[src/rtl/unpacker32to8_pkg.sv]
// Shared width constants and FSM encoding for the word-to-byte unpacker;
// the capture-side packer uses the same width constants.
package unpacker32to8_pkg;

  localparam int DATA_LEN_DEF = 32;
  localparam int LVDS_LEN_DEF = 8;
  localparam int BYTES        = DATA_LEN_DEF / LVDS_LEN_DEF;
  localparam int IDX_W        = (BYTES > 1) ? $clog2(BYTES) : 1;

  typedef enum logic [1:0] {
    IDLE = 2'd0,
    LOAD = 2'd1,
    SEND = 2'd2
  } state_t;

endpackage

[src/rtl/unpacker32to8.sv]
// Pops DATA_LEN-bit words from a 1-cycle-latency FIFO and streams them out as
// LVDS_LEN-bit bytes over valid/ready. Define UNPACK_MSB_FIRST_EN for MSB-first order.
module unpacker32to8
  import unpacker32to8_pkg::*;
#(
  parameter int DATA_LEN = DATA_LEN_DEF,
  parameter int LVDS_LEN = LVDS_LEN_DEF
) (
  input  logic                clk,
  input  logic                rst_n,
  input  logic                fifo_empty_i,
  output logic                fifo_rd_en_o,
  input  logic [DATA_LEN-1:0] fifo_data_i,
  output logic                valid_o,
  input  logic                ready_i,
  output logic [LVDS_LEN-1:0] data_o,
  output logic                last_o,
  output logic                busy_o
);

  localparam int N_BYTES = DATA_LEN / LVDS_LEN;
  localparam int IW      = (N_BYTES > 1) ? $clog2(N_BYTES) : 1;
  localparam logic [IW-1:0] LAST_IDX = IW'(N_BYTES - 1);

  state_t                             state_q, state_d;
  logic [N_BYTES-1:0][LVDS_LEN-1:0]   word_q, word_d;
  logic [IW-1:0]                      byte_idx_q, byte_idx_d;
  logic                               rd_en_c;
  logic [IW-1:0]                      sel;

  always_ff @(posedge clk or negedge rst_n) begin
    if (!rst_n) begin
      state_q    <= IDLE;
      word_q     <= '0;
      byte_idx_q <= '0;
    end else begin
      state_q    <= state_d;
      word_q     <= word_d;
      byte_idx_q <= byte_idx_d;
    end
  end

  always_comb begin
    state_d    = state_q;
    word_d     = word_q;
    byte_idx_d = byte_idx_q;
    rd_en_c    = 1'b0;
    case (state_q)
      IDLE: begin
        if (!fifo_empty_i) begin
          rd_en_c = 1'b1;
          state_d = LOAD;
        end
      end
      LOAD: begin
        word_d     = fifo_data_i;
        byte_idx_d = '0;
        state_d    = SEND;
      end
      SEND: begin
        if (ready_i) begin
          if (byte_idx_q != LAST_IDX) begin
            byte_idx_d = byte_idx_q + 1'b1;
          end else if (!fifo_empty_i) begin
            // Chain straight into the next word: one LOAD bubble per word.
            rd_en_c = 1'b1;
            state_d = LOAD;
          end else begin
            state_d = IDLE;
          end
        end
      end
      default: state_d = IDLE;
    endcase
  end

`ifdef UNPACK_MSB_FIRST_EN
  assign sel = LAST_IDX - byte_idx_q;
`else
  assign sel = byte_idx_q;
`endif

  // Gate with rst_n so a non-empty FIFO is never popped while reset is held.
  assign fifo_rd_en_o = rd_en_c & rst_n;
  assign valid_o      = (state_q == SEND);
  assign last_o       = (state_q == SEND) && (byte_idx_q == LAST_IDX);
  assign busy_o       = (state_q != IDLE);
  assign data_o       = word_q[sel];

endmodule

[config.mk]
export PLATFORM = asap7
export DESIGN_NAME = unpacker32to8
export DESIGN_NICKNAME = d
export VERILOG_FILES = /design/src/rtl/unpacker32to8_pkg.sv /design/src/rtl/unpacker32to8.sv
export SDC_FILE = /design/constraint.sdc
export NUM_CORES = 1
export LEC_CHECK = 0
export ABC_AREA = 1
export CAP_MARGIN = 20
export CORE_AREA = 1 1 11.6 11.8
export CORNER = BC
export DETAILED_ROUTE_END_ITERATION = 16
export DIE_AREA = 0 0 12.6 12.8
export DONT_BUFFER_PORTS = 1
export GPL_ROUTABILITY_DRIVEN = 0
export GPL_TIMING_DRIVEN = 0
export PLACE_DENSITY = 0.52
export SLEW_MARGIN = 40
export SYNTH_ARGS = -nofsm -noshare
export SYNTH_HDL_FRONTEND = slang
export SYNTH_SLANG_ARGS = --single-unit
[constraint.sdc]
# times in ps, capacitances in fF
create_clock -name clk -period 140 [get_ports clk]
set_input_delay 28 -clock clk [delete_from_list [all_inputs] [get_ports clk]]
set_output_delay 28 -clock clk [all_outputs]
set_load 5 [all_outputs]
==> results.md, run 1 <==
Status:
- The flow ran to the end, but the final reports show violations.
- The checks that failed: negative setup slack.

Floorplanning:
- The full die area is 161 µm².
- The initial utilization of the core area, before any placement, comes to 24.6%.
- In this run the vertical extent of the chip is 12.8 µm.
- The width of the die is 12.6 µm.
- 48 I/O pins were placed.
- The floorplan has 39 rows.
- The region available for standard cell placement spans 111 µm².

Cells and area:
- The area occupied by multi-input gates is 13.0 µm².
- The growth of design area from synthesis to finish is 50.8%.
- The final net count is 347.
- The proportion of layout cells with a drive suffix above 1 is 45.2%.
- The area taken by flip-flops and latches is 13.6 µm².
- The final core utilization is 37.1%.
- The number of antenna repair diodes is 0.
- After filler insertion, the fill cell instance count of the layout stands at 555.

STA:
- The smallest clock period supported by the final layout is computed as 208 ps.
- The hold violation count in the final report is 0.
- The setup skew after layout is 2.22 ps.
- At the pin with the least slew margin, the transition time is 115 ps.
- Setup violations remaining at the end of the flow were counted as 46.
- Measured against its own limit, the worst slew margin works out to 64.1%.
- Setup repair after global routing could not meet its margin everywhere.
- The final critical path takes up 148% of the cycle.
- Timing would allow up to 4820 MHz.
- The post-route worst hold slack is 2.11 ps.
- After layout, the worst setup slack is -67.7 ps.
- The count of pins over their slew limit came to 0.

Route:
- The uppermost signal routing layer after detailed routing is M5.
- Wires add up to 667 µm.
- The overall via count from detail_route is 2152.
- For this run, the detailed router's first-pass iteration total came to 2.
- The average routed wire per standard cell is 1.71 µm.
- The number of violations reported at the end of detailed-routing iteration 0 is 55.
- The detail route stage leaves a number of antenna-violating nets equal to 0.
- In the detailed route, the total length drawn on M3 is 321 µm.
- The mean number of vias per cell is 5.52.
- The routed wire length on M4 is 49 µm.
- For this run, design rule violations remaining after detail routing come to 0.
- The detailed router put a total of 273 µm of wire on M2.

Yosys:
- In the synthesized netlist the dominant register cell turns out to be DFFASRHQNx1.
- For this run, asynchronously set or reset flops after synthesis account for 100%.
- After technology mapping, the gate count stands at 183.
- The cell area that synthesis handed to floorplanning was 27.3 µm².
- The share of the Yosys chip area taken by registers is 50.1%.
- Counting instances in the post-synthesis netlist gives the leading cell types as 58 x AO21x1, 36 x DFFASRHQNx1, 34 x NOR2x1, 13 x NAND2x1, 7 x AO21x2.
- In this run, synthesis produced a sequential element count of 36.
- The share of the synthesized area in the top cell type is 50.1%.
- Synthesis instantiated 22 different standard cells from the library.
- By area the synthesized netlist is led by DFFASRHQNx1 50%, AO21x1 19%, NOR2x1 11%.
- A synthesized cell averages 0.149 µm².
- The cell with the most instances after synthesis is AO21x1.
- The largest area contributor in the synthesized netlist is DFFASRHQNx1.
- For this run, the number of Yosys warnings is 1.

Setup path:
- Along the worst path, the maximum fanout reaches 7.
- The required time reported for the critical path endpoint is 112 ps.
- Data on the critical path arrives at its endpoint at 180 ps.
- The type of origin of the critical path is a flop.
- STA classifies the critical path endpoint as a primary output.
- In this run the critical register-to-register path is launched from state_q[1].
- The worst flop-to-flop path endpoint is word_q[13].
- The setup path with the least slack is of type reg2out.
- The number of cells on the worst reg-to-reg path is 7.
- The worst-case register-to-register setup slack is -19 ps.
- The origin of the worst setup path is byte_idx_q[0].

Global routing:
- Across every metal layer, demand over resource in global routing totals 5.07%.
- The maximum number of pins on one net before global-route repair is 37.
- The remaining global-route overflow is 0.
- The number of global-route vias before repair was 2058.
- The first-pass GRT wire length is 1.01 mm.

Place:
- The half-perimeter wire length after placement is 467 µm.
- In this run the tool buffered the top-level ports with 0 buffer cells.

Clock tree:
- CTS placed an instance of BUFx2 at the clock tree root.
- The TritonCTS clock tree is built.
- The number of buffers on the longest clock path is 2.
- The latest clock arrival within the worst-skew pair is 39 ps.
- CTS saw 36 sinks.
- The number of clock buffers inserted by TritonCTS is 5.
- The clock edge transition at the registers on the reported setup and hold paths is 25 ps.
- The H-tree was split into 2 levels.

Hold path:
- The instance count along the most critical hold path is 2.
- The beginning of the worst hold path is fifo_data_i[0].
- The path with the worst hold slack has its endpoint at word_q[0].
- The worst hold path belongs to the class in2reg.

Power and ir drop:
- The power consumption is 0.00256 W.
- Power spread over the standard cell area amounts to 62400 nW/µm².
- Summed over all cells, the static leakage comes to 21.3 nW.
- The maximum VDD drop is 12.8 mV.

Run:
- The number of violations of the max-capacitance limit is 0.
-- power by group --
part           internal (W)  switching (W)
registers          0.000630       0.000151
logic              0.000723       0.000746
clock network      0.000177       0.000137
-- cell usage in the layout (no fill, tap or decap), drive strengths merged --
| cell type | n |
|---|---|
| AND3 | 1 |
| OAI21 | 4 |
| NAND3 | 1 |
| NOR3 | 2 |
| AND2 | 1 |
| BUF | 106 |
| NOR2 | 37 |
| NAND2 | 14 |
| TIEHI | 36 |
| AO21 | 65 |
| AOI21 | 2 |
| INV | 7 |
| DFFASRHQN | 36 |
-- registers in the layout, indices dropped and copies added (netlist names) --
name / cells
byte_idx_q: 2
state_q: 2
word_q: 32
-- per-layer routing --
metal	global-route usage, %	vias up
M1	-	822
M2	11.7	1194
M3	9.70	105
M4	1.85	31
M5	1.63	0
M6	0	0
M7	0	-
-- kinds of logic after synthesis --
| logic type | Yosys count | share of synthesized area (%) |
|---|---|---|
| other | 1 | 0.160 |
| flip-flops | 36 | 50.1 |
| AND/OR/NAND/NOR | 56 | 19.6 |
| AO/OA/AOI/OAI | 71 | 23.8 |
| buffers and inverters | 19 | 6.36 |
-- how the worst max path moves through the flow --
stage	to	depth (start not counted)
3_3_place_gp	data_o[6]	5
5_1_grt	data_o[0]	5
3_5_place_dp	data_o[6]	5
2_1_floorplan	fifo_rd_en_o	6
4_1_cts	data_o[0]	5
6_report	data_o[7]	5
-- layout make-up --
| type | count | area share [%] |
|---|---|---|
| Tie cell | 36 | 3.83 |
| Clock buffer | 8 | 2.45 |
| Buffer | 12 | 5.39 |
| Sequential cell | 36 | 33.2 |
| Tap cell | 78 | 5.53 |
| Multi-Input combinational cell | 127 | 31.5 |
| Timing Repair Buffer | 86 | 17.0 |
| Inverter | 7 | 1.10 |
-- critical path: stages, from the launching register on --
cell	delay (ps)
DFFASRHQNx1	51
BUFx6f	21
BUFx3	16
AO21x1	17
AO21x1	20
NAND2x2	15
-- per-stage QoR --
step | TNS (ps) | cells | setup WS [ps] | area, µm²
after floorplan | -256 | 218 | -19.9 | 30.0
after global placement | -549 | 296 | -28.0 | 32.3
after detailed placement | -589 | 296 | -28.2 | 32.3
after CTS | -839 | 371 | -68.7 | 38.6
after global routing | -1343 | 390 | -75.2 | 41.1
final | -1072 | 390 | -67.7 | 41.1
-- what timing repair did --
item | CTS | global route
pin swaps | 6 | 11
hold buffers | 58 | 8
resized for setup | 7 | 15
setup buffers | 9 | 10
hold endpoints to repair | 72 | 8
setup endpoints to repair | 47 | 46
cloned | 0 | 1
No activity file was read; power rests on OpenSTA's default activity.
==> run 2, diff against run 1 <==
- CELL_PAD_IN_SITES_DETAIL_PLACEMENT: not set -> 0
- CELL_PAD_IN_SITES_GLOBAL_PLACEMENT: not set -> 1
- PLACE_DENSITY: 0.52 -> 0.59
==> results.md, run 2 (synthesis results as in run 1) <==
Cells and area:
- The final instance count without filler cells came to 381 (-2.3%).
- The number of antenna repair diodes is 0 (unchanged).
- The final core utilization is 35.9% (-1.2 points).
- The number of fill cells is 589 (+6.1%).
- The most flop-heavy register is word_q.
- The library cells used most frequently in the layout, excluding fill and tap cells, are 71 x BUFx2, 54 x AO21x1, 36 x DFFASRHQNx1, 36 x TIEHIx1, 26 x NOR2x1.
- The library cell used most frequently in the layout, excluding fill and tap cells, is BUFx2.
- The largest registers in the layout are word_q (32), byte_idx_q (2), state_q (2).
- The number of flip-flops in the largest register was 32 (unchanged).
- The design area is 39.8 µm² (-3.2%).
- The proportion of layout cells with a drive suffix above 1 is 44.9% (-0.31 points).
- The final net count is 339 (-2.3%).
- The area growth from synthesis to layout is 45.9%.

Floorplanning:
- The floorplan core area is 111 µm² (unchanged).
- The number of I/O pins came to 48 (unchanged).
- The number of placement rows is 39 (unchanged).
- The vertical extent of the die is 12.8 µm (unchanged).
- The starting utilization of the core area is 24.6% (unchanged).
- The full die area is 161 µm² (unchanged).
- The width of the die is 12.6 µm (unchanged).

Power and ir drop:
- The static leakage was 20.1 nW (-5.8%).
- The power density over the cells is 60900 nW/µm² (-2.4%).
- The maximum VDD drop is 13.5 mV (+5.4%).

Route:
- The overall via count from detail_route is 2114 (-1.8%).
- The mean number of vias per cell is 5.55 (+0.55%).
- The M2 wire length is 295 µm (+8.1%).
- The length of routed M3 wiring was 313 µm (-2.5%).
- The count of nets left with antenna violations after detail routing is 0 (unchanged).
- The number of remaining DRC errors is 0 (unchanged).
- The first-pass iteration count of the detailed router is 3 (+1).
- The number of violations reported at the end of detailed-routing iteration 0 is 30 (-45%).
- After detailed routing, no signal wire sits above M5.
- The post-detailed-routing wire length is 682 µm (+2.2%).
- The routed wire length on M4 is 50 µm (+2.0%).
- The average routed wire per standard cell came to 1.79 µm (+4.7%).

STA:
- The setup skew after layout is 3.37 ps (+1.16 ps).
- The portion of the clock cycle consumed by the worst path in the final layout is 145% (-3.6 points).
- The shortest period the worst path allows is 203 ps (-5.09 ps).
- The normalized max-slew margin was 57.6% (-6.5 points).
- Setup repair after global routing could not meet its margin everywhere.
- The hold violation count in the final report is 0 (unchanged).
- The actual slew at the worst max-slew pin was 136 ps (+20.7 ps).
- The count of pins over their slew limit was 0 (unchanged).
- The final critical-path setup slack is -62.6 ps (+5.09 ps).
- The setup violation total in the final timing report is 43 (-6.5%).
- The maximum achievable frequency was 4940 MHz (+2.5%).

Hold path:
- The path with the worst hold slack has its endpoint at word_q[22].
- The tightest min-delay check is of the in2reg type.
- The instance count along the most critical hold path is 2 (unchanged).
- The beginning of the worst hold path is fifo_data_i[22].

Clock tree:
- The total number of H-tree levels is 2 (unchanged).
- CTS placed an instance of BUFx2 at the clock tree root.
- The number of buffers on the longest clock path is 2 (unchanged).
- The clock edge transition at the registers on the reported setup and hold paths is 22 ps (-3 ps).
- The number of clock buffers inserted by TritonCTS is 5 (unchanged).
- The latest clock arrival within the worst-skew pair is 38 ps (about the same).
- The CTS sink count is 36 (unchanged).
- The TritonCTS clock tree is built.

Setup path:
- The startpoint identified for the worst register-to-register timing path is state_q[1].
- The arrival time at the worst endpoint came to 175 ps (-5 ps).
- In this run the critical register-to-register path is captured at word_q[14].
- The category of the worst setup path capture point is a primary output.
- The depth of the most critical reg-to-reg path is 6 (-1).
- STA classifies the critical path startpoint as a flop.
- The worst setup path is of the reg2out kind.
- The maximum fanout count along the critical path is 4 (-3).
- The required time reported for the critical path endpoint is 112 ps (about the same).
- The worst-case register-to-register setup slack is -11 ps (+8 ps).

Place:
- The instance count after placement with tap cells included is 296 (unchanged).
- The number of port buffers is 0 (unchanged).
- The half-perimeter wire length after placement is 466 µm (about the same).
- The standard cell area after detailed placement is 32.3 µm² (unchanged).

Global routing:
- The global-route total usage across every layer came to 5.25% (+0.18 points).
- The maximum number of pins on one net before global-route repair was 37 (unchanged).
- The number of global-route vias before repair is 2093 (+1.7%).
- The remaining global-route overflow is 0 (unchanged).
- The first-pass GRT wire length came to 1.06 mm (+4.4%).

Run:
- The number of violations of the max-capacitance limit is 0 (unchanged).

Status:
- The final reports fail on negative setup slack.
- The flow ran to the end, but the final reports show violations.
-- run 2: how the worst max path moves through the flow --
stage / from / endpoint / slack [ps] / cells past startpoint
finish: byte_idx_q[0] / data_o[1] / -63 / 5
CTS: byte_idx_q[0] / data_o[0] / -65 / 5
detailed placement: byte_idx_q[0] / data_o[6] / -32 / 5
global route: byte_idx_q[0] / data_o[3] / -70 / 5
global placement: byte_idx_q[1] / data_o[1] / -31 / 5
floorplan: byte_idx_q[0] / fifo_rd_en_o / -20 / 6
-- run 2: what timing repair did --
item                                    in CTS  in global routing
hold buffers                                54                 11
setup buffers                                9                  4
endpoints found under the hold margin       72                 11
endpoints found under the setup margin      47                 47
cloned                                       1                  1
resized for setup                           14                 10
pin swaps                                   13                 13
-- run 2: layout make-up --
| class | instances | area, µm² | share of cell area [%] |
|---|---|---|---|
| repair buffers | 78 | 6.15 | 15.5 |
| clock buffers | 7 | 0.714 | 1.80 |
| flip-flops and latches | 36 | 13.6 | 34.3 |
| well taps | 78 | 2.27 | 5.72 |
| plain buffers | 12 | 1.95 | 4.91 |
| multi-input cells | 127 | 13.0 | 32.7 |
| inverters | 7 | 0.452 | 1.14 |
| tie cells | 36 | 1.57 | 3.96 |
-- run 2: metal layers --
layer,GRT usage (%),vias up
M2,12.2,1177
M1,-,805
M5,1.53,0
M7,0,-
M6,0,0
M4,2.16,29
M3,9.89,103
-- run 2: stage by stage --
stage / setup slack, ps / setup TNS (ps) / total power [W] / hold WS (ps)
detailed placement: -31.5 / -621 / 0.00201 / 12.2
CTS: -65.3 / -776 / 0.00240 / 0.0437
global route: -69.5 / -1048 / 0.00252 / 0.417
floorplan: -19.9 / -256 / 0.00190 / 11.1
global placement: -31.3 / -579 / 0.00201 / 12.1
finish: -62.6 / -798 / 0.00242 / 2.28
-- run 2: worst max-delay path, stage by stage, from the launching register on --
cell	delay, ps
DFFASRHQNx1	51
BUFx6f	20
BUFx6f	14
AO21x1	15
AO21x2	21
NAND2x2	14
-- run 2: power breakdown --
part / switching, W / internal (W) / total [W]
clock network: 0.000129 / 0.000112 / 0.000242
logic: 0.000730 / 0.000669 / 0.00140
registers: 0.000151 / 0.000630 / 0.000781
==> run 3, diff against run 2 <==
- CORE_AREA: 1 1 11.6 11.8 -> 1.2 1.2 11.8 12
- DIE_AREA: 0 0 12.6 12.8 -> 0 0 13 13.2
==> results.md, run 3 (synthesis results as in run 1) <==
Place:
- The half-perimeter wire length after placement is 472 µm (+1.2%).
- The number of port buffers is 0 (unchanged).
- The instance count after placement with tap cells included is 296 (unchanged).

Clock tree:
- The total number of H-tree levels is 2 (unchanged).
- The number of buffers on the longest clock path is 2 (unchanged).
- The number of clock buffers inserted by TritonCTS is 5 (unchanged).
- The latest clock arrival within the worst-skew pair is 38 ps (about the same).
- The root cell of the clock tree is BUFx2.
- TritonCTS built the clock tree.
- The clock edge transition at the registers on the reported setup and hold paths is 23 ps (about the same).
- The CTS sink count is 36 (unchanged).

Cells and area:
- The proportion of layout cells with a drive suffix above 1 was 52.3% (+7.4 points).
- The final core utilization was 38.5% (+2.6 points).
- The largest registers in the layout are word_q (32), byte_idx_q (2), state_q (2).
- Counting flops per register, the top entry is word_q.
- The final instance count without filler cells is 388 (+1.8%).
- The final net count is 345 (+1.8%).
- The number of antenna repair diodes is 0 (unchanged).
- The number of flip-flops in the largest register is 32 (unchanged).
- The library cells used most frequently in the layout, excluding fill and tap cells, are 69 x BUFx2, 56 x AO21x1, 36 x DFFASRHQNx1, 36 x TIEHIx1, 33 x NOR2x2.
- From synthesis to final layout, the design area changed by 56.6%.
- The most frequent standard cell in the layout excluding fill and tap cells is BUFx2.

STA:
- The hold violation count in the final report is 0 (unchanged).
- The normalized max-slew margin is 58.3% (+0.69 points).
- The setup TNS is -1188 ps (-389 ps).
- The actual slew at the worst max-slew pin is 134 ps (-2.20 ps).
- The post-route worst hold slack came to 1.61 ps (-0.677 ps).
- The count of pins over their slew limit is 0 (unchanged).
- The final critical-path setup slack came to -63.4 ps (-0.766 ps).
- The maximum achievable frequency is 4920 MHz (-0.38%).
- The shortest period the worst path allows is 203 ps (+0.766 ps).
- Setup repair after global routing could not meet its margin everywhere.
- The setup violation total in the final timing report is 47 (+9.3%).
- The portion of the clock cycle consumed by the worst path in the final layout is 145% (+0.55 points).
- The setup skew after layout is 2.94 ps (-0.430 ps).

Floorplanning:
- The width of the die is 13 µm (+3.2%).
- The number of placement rows was 39 (unchanged).
- The full die area is 172 µm² (+6.4%).
- The number of I/O pins is 48 (unchanged).
- The floorplan core area is 111 µm² (unchanged).
- The vertical extent of the die came to 13.2 µm (+3.1%).
- The starting utilization of the core area is 24.6% (unchanged).

Route:
- The number of violations reported at the end of detailed-routing iteration 0 is 57 (+90%).
- The overall via count from detail_route came to 2097 (-0.80%).
- The post-detailed-routing wire length came to 679 µm (-0.44%).
- The first-pass iteration count of the detailed router is 2 (-1).
- The count of nets left with antenna violations after detail routing is 0 (unchanged).
- The number of remaining DRC errors is 0 (unchanged).
- The mean number of vias per cell is 5.40 (-2.6%).
- The average routed wire per standard cell is 1.75 µm (-2.2%).

Global routing:
- The number of global-route vias before repair is 1951 (-6.8%).
- The remaining global-route overflow is 0 (unchanged).
- The first-pass GRT wire length is 1.00 mm (-5.3%).
- The maximum number of pins on one net before global-route repair is 37 (unchanged).
- The global-route total usage across every layer is 4.70% (-0.54 points).

Setup path:
- The type of origin of the critical path is a flop.
- The maximum fanout count along the critical path is 4 (unchanged).
- The depth of the most critical reg-to-reg path is 7 (+1).
- The slowest stage cell on the critical path is DFFASRHQNx1.
- The largest stage delay on the critical path is 51 ps (about the same).
- The buffering stage count on the worst path with inverters included is 2 (unchanged).
- Walking the worst path, the cells encountered are BUFx6f -> BUFx6f -> AO21x1 -> AO21x2 -> NAND2x2.
- The most repeated library cell on the critical path is BUFx6f.
- The category of the worst setup path capture point is a primary output.
- The required time reported for the critical path endpoint is 112 ps (about the same).
- The critical setup path kind is reg2out.
- The worst flop-to-flop path endpoint is word_q[20].
- The kind of cell with the highest combined delay on the critical path is flip-flops.
- The worst-case register-to-register setup slack is -20 ps (-9 ps).
- The arrival time at the worst endpoint came to 175 ps (about the same).
- The launching point of the worst reg2reg path is state_q[1].

Status:
- The run finished, with violations left.
- The final reports fail on negative setup slack.

Hold path:
- The instance count along the most critical hold path is 2 (unchanged).
- In this run the most critical hold path is launched from fifo_data_i[19].
- The worst-case hold path end point is word_q[19].
- The path class of the tightest hold or removal check is in2reg.

Power and ir drop:
- The maximum VDD drop is 15.6 mV (+16%).
- The power density over the cells is 62700 nW/µm² (+3.0%).
- The static leakage is 23.2 nW (+15%).

Run:
- The number of violations of the max-capacitance limit was 0 (unchanged).
[run 3: worst register-to-register path, stage by stage (launching register included)]
cell and delay [ps]:
DFFASRHQNx1 52, INVx3 13, BUFx6f 14, NOR2x2 11, BUFx6f 19, BUFx12f 17
NOR2x2 9, AO21x1 13
[run 3: power by group]
part	internal, W	switching, W
registers	0.000630	0.000187
logic	0.000836	0.000798
clock network	0.0000983	0.000127
[run 3: per-layer routing]
metal / vias to the layer above / global-route usage, % / wire [µm]
M2: 1161 / 11.1 / 274
M5: 0 / 1.68 / 29
M7: - / 0 / 0
M4: 27 / 2.00 / 54
M6: 0 / 0 / 0
M3: 90 / 8.44 / 321
M1: 819 / - / -
[run 3: repair_timing]
action,in CTS,in global routing
setup buffers,12,7
hold endpoints to repair,72,18
endpoints found under the setup margin,47,47
pin swaps,11,8
gates cloned,0,5
hold buffers,44,18
resized for setup,14,50
[run 3: worst max-delay path by stage]
stage | startpoint | end | slack (ps) | cells past startpoint
after CTS | byte_idx_q[0] | data_o[0] | -64 | 5
after global routing | byte_idx_q[0] | data_o[2] | -71 | 5
after detailed placement | byte_idx_q[1] | data_o[1] | -31 | 5
after global placement | byte_idx_q[1] | data_o[1] | -31 | 5
after floorplan | byte_idx_q[0] | fifo_rd_en_o | -20 | 6
final | byte_idx_q[0] | data_o[1] | -63 | 5
[run 3: cell type report]
type | count | area [µm²]
plain buffers | 12 | 2.30
clock buffers | 8 | 0.685
fillers | 555 | 68.2
inverters | 7 | 0.423
multi-input cells | 127 | 14.1
flip-flops and latches | 36 | 13.6
well taps | 78 | 2.27
tie cells | 36 | 1.57
repair buffers | 84 | 7.64
[run 3: per-stage QoR]
| step | setup WS, ps | cell area (µm²) | power (W) |
|---|---|---|---|
| finish | -63.4 | 42.7 | 0.00268 |
| global route | -70.7 | 42.7 | 0.00277 |
| CTS | -64.2 | 37.8 | 0.00239 |
| detailed placement | -31.0 | 32.3 | 0.00201 |
| global placement | -31.1 | 32.3 | 0.00201 |
| floorplan | -19.9 | 30.0 | 0.00190 |
